[config.mk]
export PLATFORM = ihp-sg13g2
export DESIGN_NAME = shot_clock_controller
export DESIGN_NICKNAME = d
export VERILOG_FILES = /design/src/rtl/shot_clock_controller.sv
export SDC_FILE = /design/constraint.sdc
export NUM_CORES = 1
export LEC_CHECK = 0
export ABC_AREA = 1
export BUFFER_PORTS_ARGS = -buffer_cell sg13g2_buf_2
export CAP_MARGIN = 20
export CORE_ASPECT_RATIO = 0.9
export CORE_MARGIN = 24
export CORE_UTILIZATION = 45
export DETAILED_ROUTE_END_ITERATION = 6
export GPL_ROUTABILITY_DRIVEN = 0
export PLACE_DENSITY = 0.66
export SETUP_SLACK_MARGIN = 0.3
export SLEW_MARGIN = 20
export SYNTH_ARGS = -nofsm -noshare
export SYNTH_HDL_FRONTEND = slang
export SYNTH_SLANG_ARGS = --single-unit
[constraint.sdc]
create_clock -name clock_in -period 1.49 [get_ports clock_in]
set_clock_uncertainty 0.2 [all_clocks]
set_input_delay 0.298 -clock clock_in [delete_from_list [all_inputs] [get_ports clock_in]]
set_output_delay 0.298 -clock clock_in [all_outputs]
set_load 0.02 [all_outputs]
[src/rtl/shot_clock_controller.sv]
// shot_clock_controller: button-to-counter command FSM with 1 Hz tick and horn; optional SHOT_CLOCK_AUTO_RESTART_EN reloads FULL_VALUE and resumes when the horn ends
module shot_clock_controller #(
    parameter int CLK_HZ      = 50_000_000,
    parameter int FULL_VALUE  = 24,
    parameter int SHORT_VALUE = 14,
    parameter int HORN_CYCLES = 25_000_000
) (
    input  logic       clock_in,
    input  logic       reset,
    input  logic       btn_start,
    input  logic       btn_pause,
    input  logic       btn_reset24,
    input  logic       btn_reset14,
    input  logic [4:0] count_in,
    output logic [4:0] load_value,
    output logic       load_strobe,
    output logic       tick_out,
    output logic       run_en,
    output logic       horn,
    output logic [1:0] state_out
);
    localparam logic [1:0] IDLE    = 2'b00;
    localparam logic [1:0] RUNNING = 2'b01;
    localparam logic [1:0] PAUSED  = 2'b10;
    localparam logic [1:0] EXPIRED = 2'b11;
    localparam int PW = CLK_HZ > 1 ? $clog2(CLK_HZ) : 1;
    localparam int HW = $clog2(HORN_CYCLES + 1);

    logic [PW-1:0] presc;
    logic [HW-1:0] horn_timer;
    logic          load;
    logic [4:0]    load_sel;

    // load request and its value, reset24 taking precedence over reset14
    always_comb begin
        load     = btn_reset24 | btn_reset14;
        load_sel = btn_reset24 ? 5'(FULL_VALUE) : 5'(SHORT_VALUE);
    end

    // state, prescaler, horn timer and registered outputs
    always_ff @(posedge clock_in) begin
        if (reset) begin
            state_out   <= IDLE;
            presc       <= '0;
            horn_timer  <= '0;
            load_value  <= 5'(FULL_VALUE);
            load_strobe <= 1'b0;
            tick_out    <= 1'b0;
            run_en      <= 1'b0;
            horn        <= 1'b0;
        end else begin
            load_strobe <= 1'b0;
            tick_out    <= 1'b0;
            if (load) begin
                load_strobe <= 1'b1;
                load_value  <= load_sel;
                presc       <= '0;
                horn_timer  <= '0;
                horn        <= 1'b0;
                if (state_out == EXPIRED) state_out <= IDLE;
            end else begin
                case (state_out)
                    IDLE: if (btn_start) begin
                        state_out <= RUNNING;
                        presc     <= '0;
                        run_en    <= 1'b1;
                    end
                    RUNNING: if (count_in == 5'd0) begin
                        state_out  <= EXPIRED;
                        run_en     <= 1'b0;
                        horn       <= 1'b1;
                        horn_timer <= HW'(HORN_CYCLES);
                    end else if (btn_pause) begin
                        state_out <= PAUSED;
                        run_en    <= 1'b0;
                    end else if (presc == PW'(CLK_HZ - 1)) begin
                        presc    <= '0;
                        tick_out <= 1'b1;
                    end else begin
                        presc <= presc + PW'(1);
                    end
                    PAUSED: if (btn_start) begin
                        state_out <= RUNNING;
                        run_en    <= 1'b1;
                    end
                    default: if (horn_timer != '0) begin
                        horn_timer <= horn_timer - HW'(1);
                        horn       <= horn_timer > HW'(1);
`ifdef SHOT_CLOCK_AUTO_RESTART_EN
                        if (horn_timer == HW'(1)) begin
                            load_strobe <= 1'b1;
                            load_value  <= 5'(FULL_VALUE);
                            state_out   <= RUNNING;
                            presc       <= '0;
                            run_en      <= 1'b1;
                        end
`else
`endif
                    end
                endcase
            end
        end
    end
endmodule
==> metrics, run 1 <==
worst-margin pin slew 0.227 ns; TAP cells 0; Worst setup EP type flop; period utilization 1.09; area of the multi-input gates 0.00291 mm2; synthesis-stage register bit count 59; pin count of the biggest net entering global routing 17; FILL cells 558; RSZ-0062 raised after global routing true; R2R Path End horn_timer[24]; simple logic cell fraction of the synthesized area 0.276; Max Cap Viol 0; DP HPWL 8.04 mm; Hold Crit Endpoint horn; FF+latch area 0.00292 mm2; Metal2 Use GR 0.167; largest family of logic cells by synthesized area simple AND/OR/NAND/NOR gates; post-synthesis compound-gate area fraction 0.150; DR DRC count 0; number of H-tree levels 4; register area share after synthesis 0.502; fraction of layout cells with a size suffix above 1 0.319; Antenna Violating Nets Remaining 0; Avg Synthesized Cell Area 14.5 um2; Total GRT Usage 0.0646; count of cell types in the netlist 30; worst path required time 1.50 ns; violated checks max-fanout violations, negative setup slack; post-synthesis mux area share 0; Post-Route Setup TNS -3.02 ns; Initial Util 0.474; Final Non-Filler Cells 661; PwrDens 415 mW/mm2; clk slew on worst S/H paths 0.03 ns; setup ws final -0.133 ns; Global Route Metal3 Usage 0.0991; pins over their fanout limit 1; Cell Area, Synth 0.00576 mm2; n_diodes 0; global routing's busiest layer Metal2; core area 0.0121 mm2; setup violators final 39; status finished, violations left; r2r worst-path depth 12; crit path DAT 1.64 ns; Setup CP Type flop to flop; worst hold path type flop to flop; Die X 167 um; first-pass GRT wire length 19.5 mm; DR pass1 iterations 4; number of global-route vias before repair 3290; gr ovfl total 0; hold_sp horn; nets@finish 661; area growth from synthesis to layout 54.3%; xor/xnor share of the synthesized area 0.00252; Critical Path Fanout Max 4; fin crit period 1.62 ns; CTS root buf buf_4; Hold Path Depth 2; Total Wirelength 12.4 mm; num ports 22; total power 3680 uW; CTS sink count 59; clk buf depth 2; placed cell count 553; via count 3353; Worst setup SP type flop; die area 0.0260 mm2; initial DRC count 192; CTS tree done; latest clock arrival within the worst-skew pair 0.33 ns; Chip Height 155 um; Slew Limit Headroom 0.909; Syn. warnings 1; Gate Count Post-Synth 396; flop2flop setup slack -0.13 ns; DR vias/cell 5.07; GRT Metal4 Usage 0.000696; Hold Vio Cnt, Final 0; peak supply drop 7.07 mV; fmax 0.616 GHz; leak pwr 0.266 uW; number of buffers created by CTS 17; Final Max Tran Viols 0; RR Startpoint horn_timer[2]; PortBufs 19; DR WL/cell 18.8 um; antenna violations before repair 0; Cell Rows 27
==> layout make-up <==
| cell class | instances | area share |
|---|---|---|
| tie | 61 | 0.0498 |
| multi-input combinational | 276 | 0.328 |
| sequential | 59 | 0.328 |
| inverter | 49 | 0.0368 |
| timing repair buffer | 186 | 0.204 |
| clock buffer | 25 | 0.0507 |
| clock inverter | 5 | 0.00306 |
==> placed cells by master, fill, tap and decap left out, types with 5 or more instances in the layout <==
master and n:
tiehi 60, nand4_1 5, o21ai_1 27, nand2b_1 9, inv_1 35, dfrbpq_2 14
nor2_2 25, nand2_1 29, nand3_1 17, dfrbpq_1 45, inv_2 12, inv_4 7
buf_2 36, buf_8 31, a21o_1 5, a21oi_1 26, nor3_1 11, a21oi_2 25
buf_1 136, nand2_2 33, nor3_2 13, nor4_2 5, a221oi_1 5, nor2_1 22
==> state kept, by name (all words and copies together) (netlist names) <==
register     cells
presc           26
horn_timer      25
load_value       2
state_out        2
horn             1
load_strobe      1
run_en           1
tick_out         1
==> cell families (layout without fill, tap and decap cells) <==
| kind of cell | Yosys count | in the layout |
|---|---|---|
| flops | 59 | 59 |
| simple gates | 185 | 185 |
| other cells | 2 | 61 |
| compound gates | 90 | 90 |
| xor+xnor | 1 | 1 |
| buf+inv | 59 | 265 |
==> cell usage after synthesis (all sizes together) <==
cell / number / area (um2)
a22oi: 2 / 21.7
nand3: 17 / 154
nor3: 24 / 232
inv: 49 / 274
nand3b: 3 / 38.1
dfrbpq: 59 / 2890
nor2: 47 / 363
nand2: 62 / 475
tiehi: 1 / 7.26
nor2b: 7 / 67.1
nand4: 5 / 54.4
a221oi: 5 / 72.6
nor4: 6 / 76.2
tielo: 1 / 7.26
buf: 10 / 105
or3: 1 / 12.7
nand2b: 10 / 90.7
a21o: 5 / 63.5
o21ai: 27 / 245
and2: 3 / 27.2
a21oi: 51 / 463
xnor2: 1 / 14.5
==> repair_timing <==
| item | 4_1_cts | 5_1_grt |
|---|---|---|
| pin swaps | 29 | 41 |
| setup buffers | 44 | 31 |
| hold buffers | 3 | 2 |
| resized for setup | 62 | 72 |
| endpoints found under the setup margin | 54 | 60 |
| endpoints found under the hold margin | 6 | 3 |
==> critical path, cell delays in order (launching register included) <==
cell and delay [ns]:
dfrbpq_2 0.19, nor4_2 0.18, nand2_2 0.09, nor2_2 0.09, inv_2 0.05, nor2_2 0.08, buf_1 0.09, nand3_1 0.13
buf_1 0.11, nor2_2 0.06, nand3b_1 0.12, nand2_1 0.07, a21oi_2 0.06
==> metal layers <==
| metal | vias up | share of wire | wire (um) |
|---|---|---|---|
| Metal5 | - | 0.0015 | 18 |
| Metal4 | 3 | 0.027 | 339 |
| Metal3 | 72 | 0.41 | 5110 |
| Metal2 | 1443 | 0.56 | 6940 |
| Metal1 | 1835 | - | - |
==> metrics by stage <==
step	utilization	worst slack [ns]	hold slack (ns)	cell area, um2
detailed placement	0.582	-0.0853	0.0844	7070
finish	0.731	-0.133	0.0974	8880
floorplan	-	-0.0677	0.0626	6300
global placement	0.582	-0.0545	0.0869	7070
CTS	0.678	-0.0536	0.0948	8240
global route	0.731	-0.250	0.115	8880
==> worst max-delay path by stage <==
stage	start	end	slack, ns	cells after the start
2_1_floorplan	horn_timer[2]	horn_timer[18]	-0.07	12
3_3_place_gp	btn_pause	presc[6]	-0.05	12
3_5_place_dp	presc[2]	presc[25]	-0.09	10
4_1_cts	presc[6]	presc[25]	-0.05	10
5_1_grt	horn_timer[2]	horn_timer[21]	-0.25	11
6_report	horn_timer[2]	horn_timer[24]	-0.13	12
==> report_power, final <==
part,total [uW],switching [uW],internal [uW]
Combinational,161,95.3,65.3
Clock,1370,489,878
Sequential,2160,4.96,2150
Note: power is estimated with default switching activity, not from simulation.
==> run 2, diff against run 1 <==
==> constraint.sdc (replaced) <==
create_clock -name clock_in -period 1.49 [get_ports clock_in]
set_clock_uncertainty 0.2 [all_clocks]
set_input_delay 0.0745 -clock clock_in [delete_from_list [all_inputs] [get_ports clock_in]]
set_output_delay 0.0745 -clock clock_in [all_outputs]
set_load 0.02 [all_outputs]
==> run 2 against run 1 <==
Worst setup slack improved by 0.043 ns; clock power about the same; clock-buffer cell count increased by 1; critical path type unchanged; the run ends with negative hold slack, max-fanout violations, negative setup slack unresolved.
==> metrics, run 2 (synthesized netlist as in run 1, its figures left out) <==
antenna violations before repair 0 (unchanged); max reg flops 26 (unchanged); FILL cells 581 (was 558); latest clock arrival within the worst-skew pair 0.33 ns (about the same); DR pass1 iterations 4 (unchanged); Critical Path Fanout Max 5 (was 4); hold_sp count_in[1] (was horn); largest registers presc (26), horn_timer (25) (unchanged); crit-path cells nor4_2 > nand2_2 > nor2_2 > inv_2 > nor2_2 > buf_1 > buf_8 > nand2_2 > nor2_2 > nor2_1 > nand2b_1 > nor2b_1 > nor3_2 (was nor4_2 > nand2_2 > nor2_2 > inv_2 > nor2_2 > buf_1 > nand3_1 > buf_1 > nor2_2 > nand3b_1 > nand2_1 > a21oi_2); gr ovfl total 0 (unchanged); nets@finish 628 (was 661); period utilization 1.06 (was 1.09); violated checks negative hold slack, max-fanout violations, negative setup slack (was max-fanout violations, negative setup slack); worst hold path type primary input to flop (was flop to flop); Antenna Violating Nets Remaining 0 (unchanged); die area 0.0260 mm2 (unchanged); via count 3212 (was 3353); flop2flop setup slack -0.09 ns (was -0.13 ns); core area 0.0121 mm2 (unchanged); Chip Height 155 um (unchanged); hold buffer count at CTS 5 (was 3); slowest CP cell dfrbpq_2 (unchanged); most flop-heavy register presc (unchanged); critical path startpoint horn_timer[2] (unchanged); Hold WS -0.0897 ns (was 0.0974 ns); DP HPWL 7.72 mm (was 8.04 mm); worst-margin pin slew 0.232 ns (was 0.227 ns); Total GRT Usage 0.0624 (was 0.0646); worst path required time 1.50 ns (about the same); status finished, violations left (unchanged); R2R Path End horn_timer[15] (was horn_timer[24]); Die X 167 um (unchanged); Hold Vio Cnt, Final 3 (was 0); PwrDens 433 mW/mm2 (was 415 mW/mm2); number of buffers created by CTS 17 (unchanged); WP buf/inv 3 (unchanged); FF+latch area 0.00292 mm2 (about the same); initial DRC count 139 (was 192); Cell Rows 27 (unchanged); setup violators final 29 (was 39); DR WL/cell 18.2 um (was 18.8 um); CTS tree done (unchanged); fin crit period 1.58 ns (was 1.62 ns); fmax 0.633 GHz (was 0.616 GHz); CP most frequent cell nor2_2 (unchanged); CTS sink count 59 (unchanged); leak pwr 0.286 uW (was 0.266 uW); Initial Util 0.474 (unchanged); num ports 22 (unchanged); Core Util, Final 0.697 (was 0.731); clk slew on worst S/H paths 0.03 ns (about the same); DR vias/cell 5.11 (was 5.07); area of the multi-input gates 0.00284 mm2 (was 0.00291 mm2); pin count of the biggest net entering global routing 17 (unchanged); Post-Route Setup TNS -1.01 ns (was -3.02 ns); RSZ-0062 raised after global routing true (unchanged); Worst setup SP type flop (unchanged); Worst setup EP type flop (unchanged); Total Wirelength 11.5 mm (was 12.4 mm); commonest cells after routing, fill and taps aside buf_1, tiehi, dfrbpq_1 (unchanged); pins over their fanout limit 1 (unchanged); peak supply drop 11.6 mV (was 7.07 mV); Slew Limit Headroom 0.908 (was 0.909); CP Capture Point horn_timer[15] (was horn_timer[24]); number of global-route vias before repair 3272 (was 3290); commonest non-fill, non-tap cell in the layout buf_1 (unchanged); TAP cells 0 (unchanged); setup ws final -0.0892 ns (was -0.133 ns); Setup CP Type flop to flop (unchanged); number of H-tree levels 4 (unchanged); n_diodes 0 (unchanged); CP Depth 13 (was 12); PortBufs 19 (unchanged); Max Cap Viol 0 (unchanged); area growth from synthesis to layout 47.1% (was 54.3%); RR Startpoint horn_timer[2] (unchanged); fraction of layout cells with a size suffix above 1 0.315 (was 0.319); r2r worst-path depth 13 (was 12); CTS root buf buf_4 (unchanged); crit-path max cell delay 0.18 ns (was 0.19 ns); crit path DAT 1.58 ns (was 1.64 ns); Final Max Tran Viols 0 (unchanged); clk buf depth 2 (unchanged); Top delay family on crit path simple AND/OR/NAND/NOR gates (unchanged); DR DRC count 0 (unchanged); first-pass GRT wire length 18.9 mm (was 19.5 mm)
## run 2: changes by cell type in the layout (fill, tap and decap cells not counted), sizes merged
cell	delta
buf	-34
dlygate4sd3	+2
## run 2: layer usage
layer,GRT usage,wire length (um),vias to the layer above
Metal3,0.0986,4920,74
Metal4,0.00139,355,2
Metal1,-,-,1766
Metal2,0.157,6170,1370
Metal5,0,25,-
## run 2: cell type report
cell class | instances | area share
Clock buffer | 26 | 0.0540
Clock inverter | 5 | 0.00321
Inverter | 49 | 0.0381
Multi-Input combinational cell | 276 | 0.335
Sequential cell | 59 | 0.345
Tie cell | 61 | 0.0523
Timing Repair Buffer | 153 | 0.172
## run 2: how the worst min path moves through the flow
stage	slack, ns	endpoint	cells after the start
2_1_floorplan	-0.07	state_out[0]	1
3_3_place_gp	0.04	state_out[0]	2
3_5_place_dp	0.04	run_en	2
4_1_cts	-0.11	state_out[0]	6
5_1_grt	-0.10	state_out[0]	6
6_report	-0.09	state_out[0]	6
## run 2: what timing repair did
item | in CTS | in global routing
resized for setup | 74 | 41
setup buffers | 50 | 16
hold endpoints to repair | 25 | 3
pin swaps | 32 | 28
endpoints found under the setup margin | 55 | 56
## run 2: report_power, final
| group | switching (uW) | internal [uW] |
|---|---|---|
| sequential | 3.44 | 2150 |
| combinational | 92.6 | 60.7 |
| clock | 474 | 884 |
| total | 570 | 3100 |
## run 2: metrics by stage
step                hold slack [ns]  instances  power (uW)  cell area [um2]  setup slack, ns
floorplan                   -0.0728        455        2240             6300          -0.0677
global placement             0.0409        527        2280             6870          -0.0348
detailed placement           0.0406        527        2280             6870          -0.0525
CTS                          -0.110        613        3670             8120          -0.0410
global route                 -0.102        629        3790             8470           -0.250
finish                      -0.0897        629        3670             8470          -0.0892
## run 2: worst register-to-register path: cells and delay by family, from the launching register on
kind / cells / stage delay, ns
AND/OR/NAND/NOR: 10 / 0.85
buffers and inverters: 3 / 0.23
flip-flops: 1 / 0.18
==> run 3, diff against run 2 <==
--- a/config.mk
+++ b/config.mk
@@ -7,14 +7,12 @@
 export LEC_CHECK = 0
 export ABC_AREA = 1
 export BUFFER_PORTS_ARGS = -buffer_cell sg13g2_buf_2
-export CAP_MARGIN = 20
 export CORE_ASPECT_RATIO = 0.9
 export CORE_MARGIN = 24
 export CORE_UTILIZATION = 45
 export DETAILED_ROUTE_END_ITERATION = 6
 export GPL_ROUTABILITY_DRIVEN = 0
 export PLACE_DENSITY = 0.66
-export SETUP_SLACK_MARGIN = 0.3
 export SLEW_MARGIN = 20
 export SYNTH_ARGS = -nofsm -noshare
 export SYNTH_HDL_FRONTEND = slang
==> run 3 against run 2 <==
The run ends with max-fanout violations, negative setup slack unresolved; maximum frequency grew 1.7%; total power grew 0.16%; die area is the same; clock power is essentially flat; worst setup slack gained 0.027 ns; via count shrank 2.3%; critical endpoint is now horn_timer[17]; highest routed layer is now Metal4.
==> metrics, run 3 (synthesized netlist as in run 1, its figures left out) <==
Slew Limit Headroom 0.908 (about the same); Antenna Violating Nets Remaining 0 (unchanged); area growth from synthesis to layout 38.2% (was 47.1%); Total Wirelength 11.4 mm (was 11.5 mm); Initial Util 0.474 (unchanged); Hold Vio Cnt, Final 0 (was 3); DR DRC count 0 (unchanged); fin crit period 1.55 ns (was 1.58 ns); total power 3670 uW (about the same); clk slew on worst S/H paths 0.03 ns (about the same); DR vias/cell 5.25 (was 5.11); Metal4 Routed Length 341 um (was 355 um); most flop-heavy register presc (unchanged); nets@finish 597 (was 628); n_diodes 0 (unchanged); RSZ-0062 raised after global routing true (unchanged); DR pass1 iterations 4 (unchanged); wire length on Metal2 6.01 mm (was 6.17 mm); PwrDens 462 mW/mm2 (was 433 mW/mm2); Int Power 3080 uW (was 3100 uW); RR Startpoint horn_timer[17] (was horn_timer[2]); Worst setup SP type flop (unchanged); FILL cells 625 (was 581); Final Max Tran Viols 0 (unchanged); sequential power share 0.586 (was 0.588); die area 0.0260 mm2 (unchanged); Worst setup EP type flop (unchanged); setup ws final -0.0627 ns (was -0.0892 ns); max reg flops 26 (unchanged); num ports 22 (unchanged); initial DRC count 201 (was 139); number of global-route vias before repair 3199 (was 3272); sw power 589 uW (was 570 uW); critical path startpoint horn_timer[17] (was horn_timer[2]); Critical Path Fanout Max 5 (unchanged); largest registers presc (26), horn_timer (25) (unchanged); Die X 167 um (unchanged); period utilization 1.04 (was 1.06); fraction of layout cells with a size suffix above 1 0.226 (was 0.315); worst hold path type primary input to flop (unchanged); hold_sp count_in[0] (was count_in[1]); clk buf depth 2 (unchanged); clock network power share 0.379 (was 0.371); fmax 0.644 GHz (was 0.633 GHz); Final Instance Area 0.00795 mm2 (was 0.00847 mm2); Sw Share 0.160 (was 0.155); crit path DAT 1.56 ns (was 1.58 ns); CTS sink count 59 (unchanged); DR WL/cell 19.0 um (was 18.2 um); PortBufs 19 (unchanged); core area 0.0121 mm2 (unchanged); first-pass GRT wire length 18.4 mm (was 18.9 mm); setup violators final 20 (was 29); commonest cells after routing, fill and taps aside buf_1, tiehi, dfrbpq_1 (unchanged); violated checks max-fanout violations, negative setup slack (was negative hold slack, max-fanout violations, negative setup slack); CTS root buf buf_4 (unchanged); wire length on Metal3 5.04 mm (was 4.92 mm); gr ovfl total 0 (unchanged); peak supply drop 4.91 mV (was 11.6 mV); pin count of the biggest net entering global routing 17 (unchanged); latest clock arrival within the worst-skew pair 0.34 ns (was 0.33 ns); via count 3139 (was 3212); Max Cap Viol 0 (unchanged); commonest non-fill, non-tap cell in the layout buf_1 (unchanged); Comb pwr share 0.035 (was 0.042); DP Worst Slack -0.0546 ns (was -0.0525 ns); pins over their fanout limit 1 (unchanged); DP HPWL 8.24 mm (was 7.72 mm); Setup CP Type flop to flop (unchanged); Chip Height 155 um (unchanged); number of H-tree levels 4 (unchanged); CTS tree done (unchanged); worst-margin pin slew 0.232 ns (about the same); Post-Place Cell Area 0.00688 mm2 (was 0.00687 mm2); number of buffers created by CTS 17 (unchanged); TAP cells 0 (unchanged); antenna violations before repair 0 (unchanged); leak pwr 0.306 uW (was 0.286 uW); Post-Route Setup TNS -0.431 ns (was -1.01 ns); worst path required time 1.50 ns (about the same); Cell Rows 27 (unchanged); status finished, violations left (unchanged); Total GRT Usage 0.0611 (was 0.0624)
## run 3: cell types whose count changed in the layout (fill, tap and decap cells not counted), sizes merged
cell         delta
buf            -38
dlygate4sd3     +7
## run 3: stage by stage
stage	util	hold WS, ns	std cells
2_1_floorplan	-	-0.0728	455
5_1_grt	0.655	0.0588	598
6_report	0.655	0.0350	598
3_3_place_gp	0.566	0.0402	534
4_1_cts	0.634	0.0481	589
3_5_place_dp	0.566	0.0410	534
## run 3: timing repair
item,in CTS,in global routing
hold endpoints to repair,16,0
endpoints found under the setup margin,23,48
setup buffers,12,11
resized for setup,7,48
hold buffers,12,0
pin swaps,6,23
## run 3: metal layers
layer / track usage / part of all wire / vias up
Metal1: - / - / 1699
Metal2: 0.151 / 0.53 / 1373
Metal3: 0.0993 / 0.44 / 67
Metal4: 0 / 0.030 / 0
Metal5: 0 / 0 / -
## run 3: worst paths after layout
kind / endpoint / slack [ns] / cells after the start
setup / recovery: horn_timer[17] / -0.06 / 10
hold / removal: tick_out / 0.03 / 7
setup reg to reg: horn_timer[17] / -0.06 / 10
hold reg to reg: presc[15] / 0.10 / 1
## run 3: power groups by stage
stage | Clock [uW] | Combinational [uW] | Sequential [uW]
CTS | 1420 | 120 | 2150
detailed placement | 0 | 102 | 2170
floorplan | 0 | 57.7 | 2180
finish | 1390 | 128 | 2150
global route | 1510 | 143 | 2150
global placement | 0 | 101 | 2170
## run 3: cell type report
cell class	instances	area, um2	share of cell area
sequential	59	2910	0.366
multi-input combinational	276	2670	0.336
timing repair buffer	122	1160	0.146
clock buffer	26	457	0.0575
tie	61	443	0.0557
inverter	49	285	0.0358
clock inverter	5	27.2	0.00342
## run 3: worst max-delay path, stage by stage (launching register included)
cell and delay (ns):
dfrbpq_1 0.19, nor3_1 0.14, nand2_1 0.09, nor4_1 0.18
nand3_1 0.15, nand2_2 0.07, nand2_2 0.08, buf_4 0.10
o21ai_1 0.06, nand2_1 0.10, a21oi_2 0.07
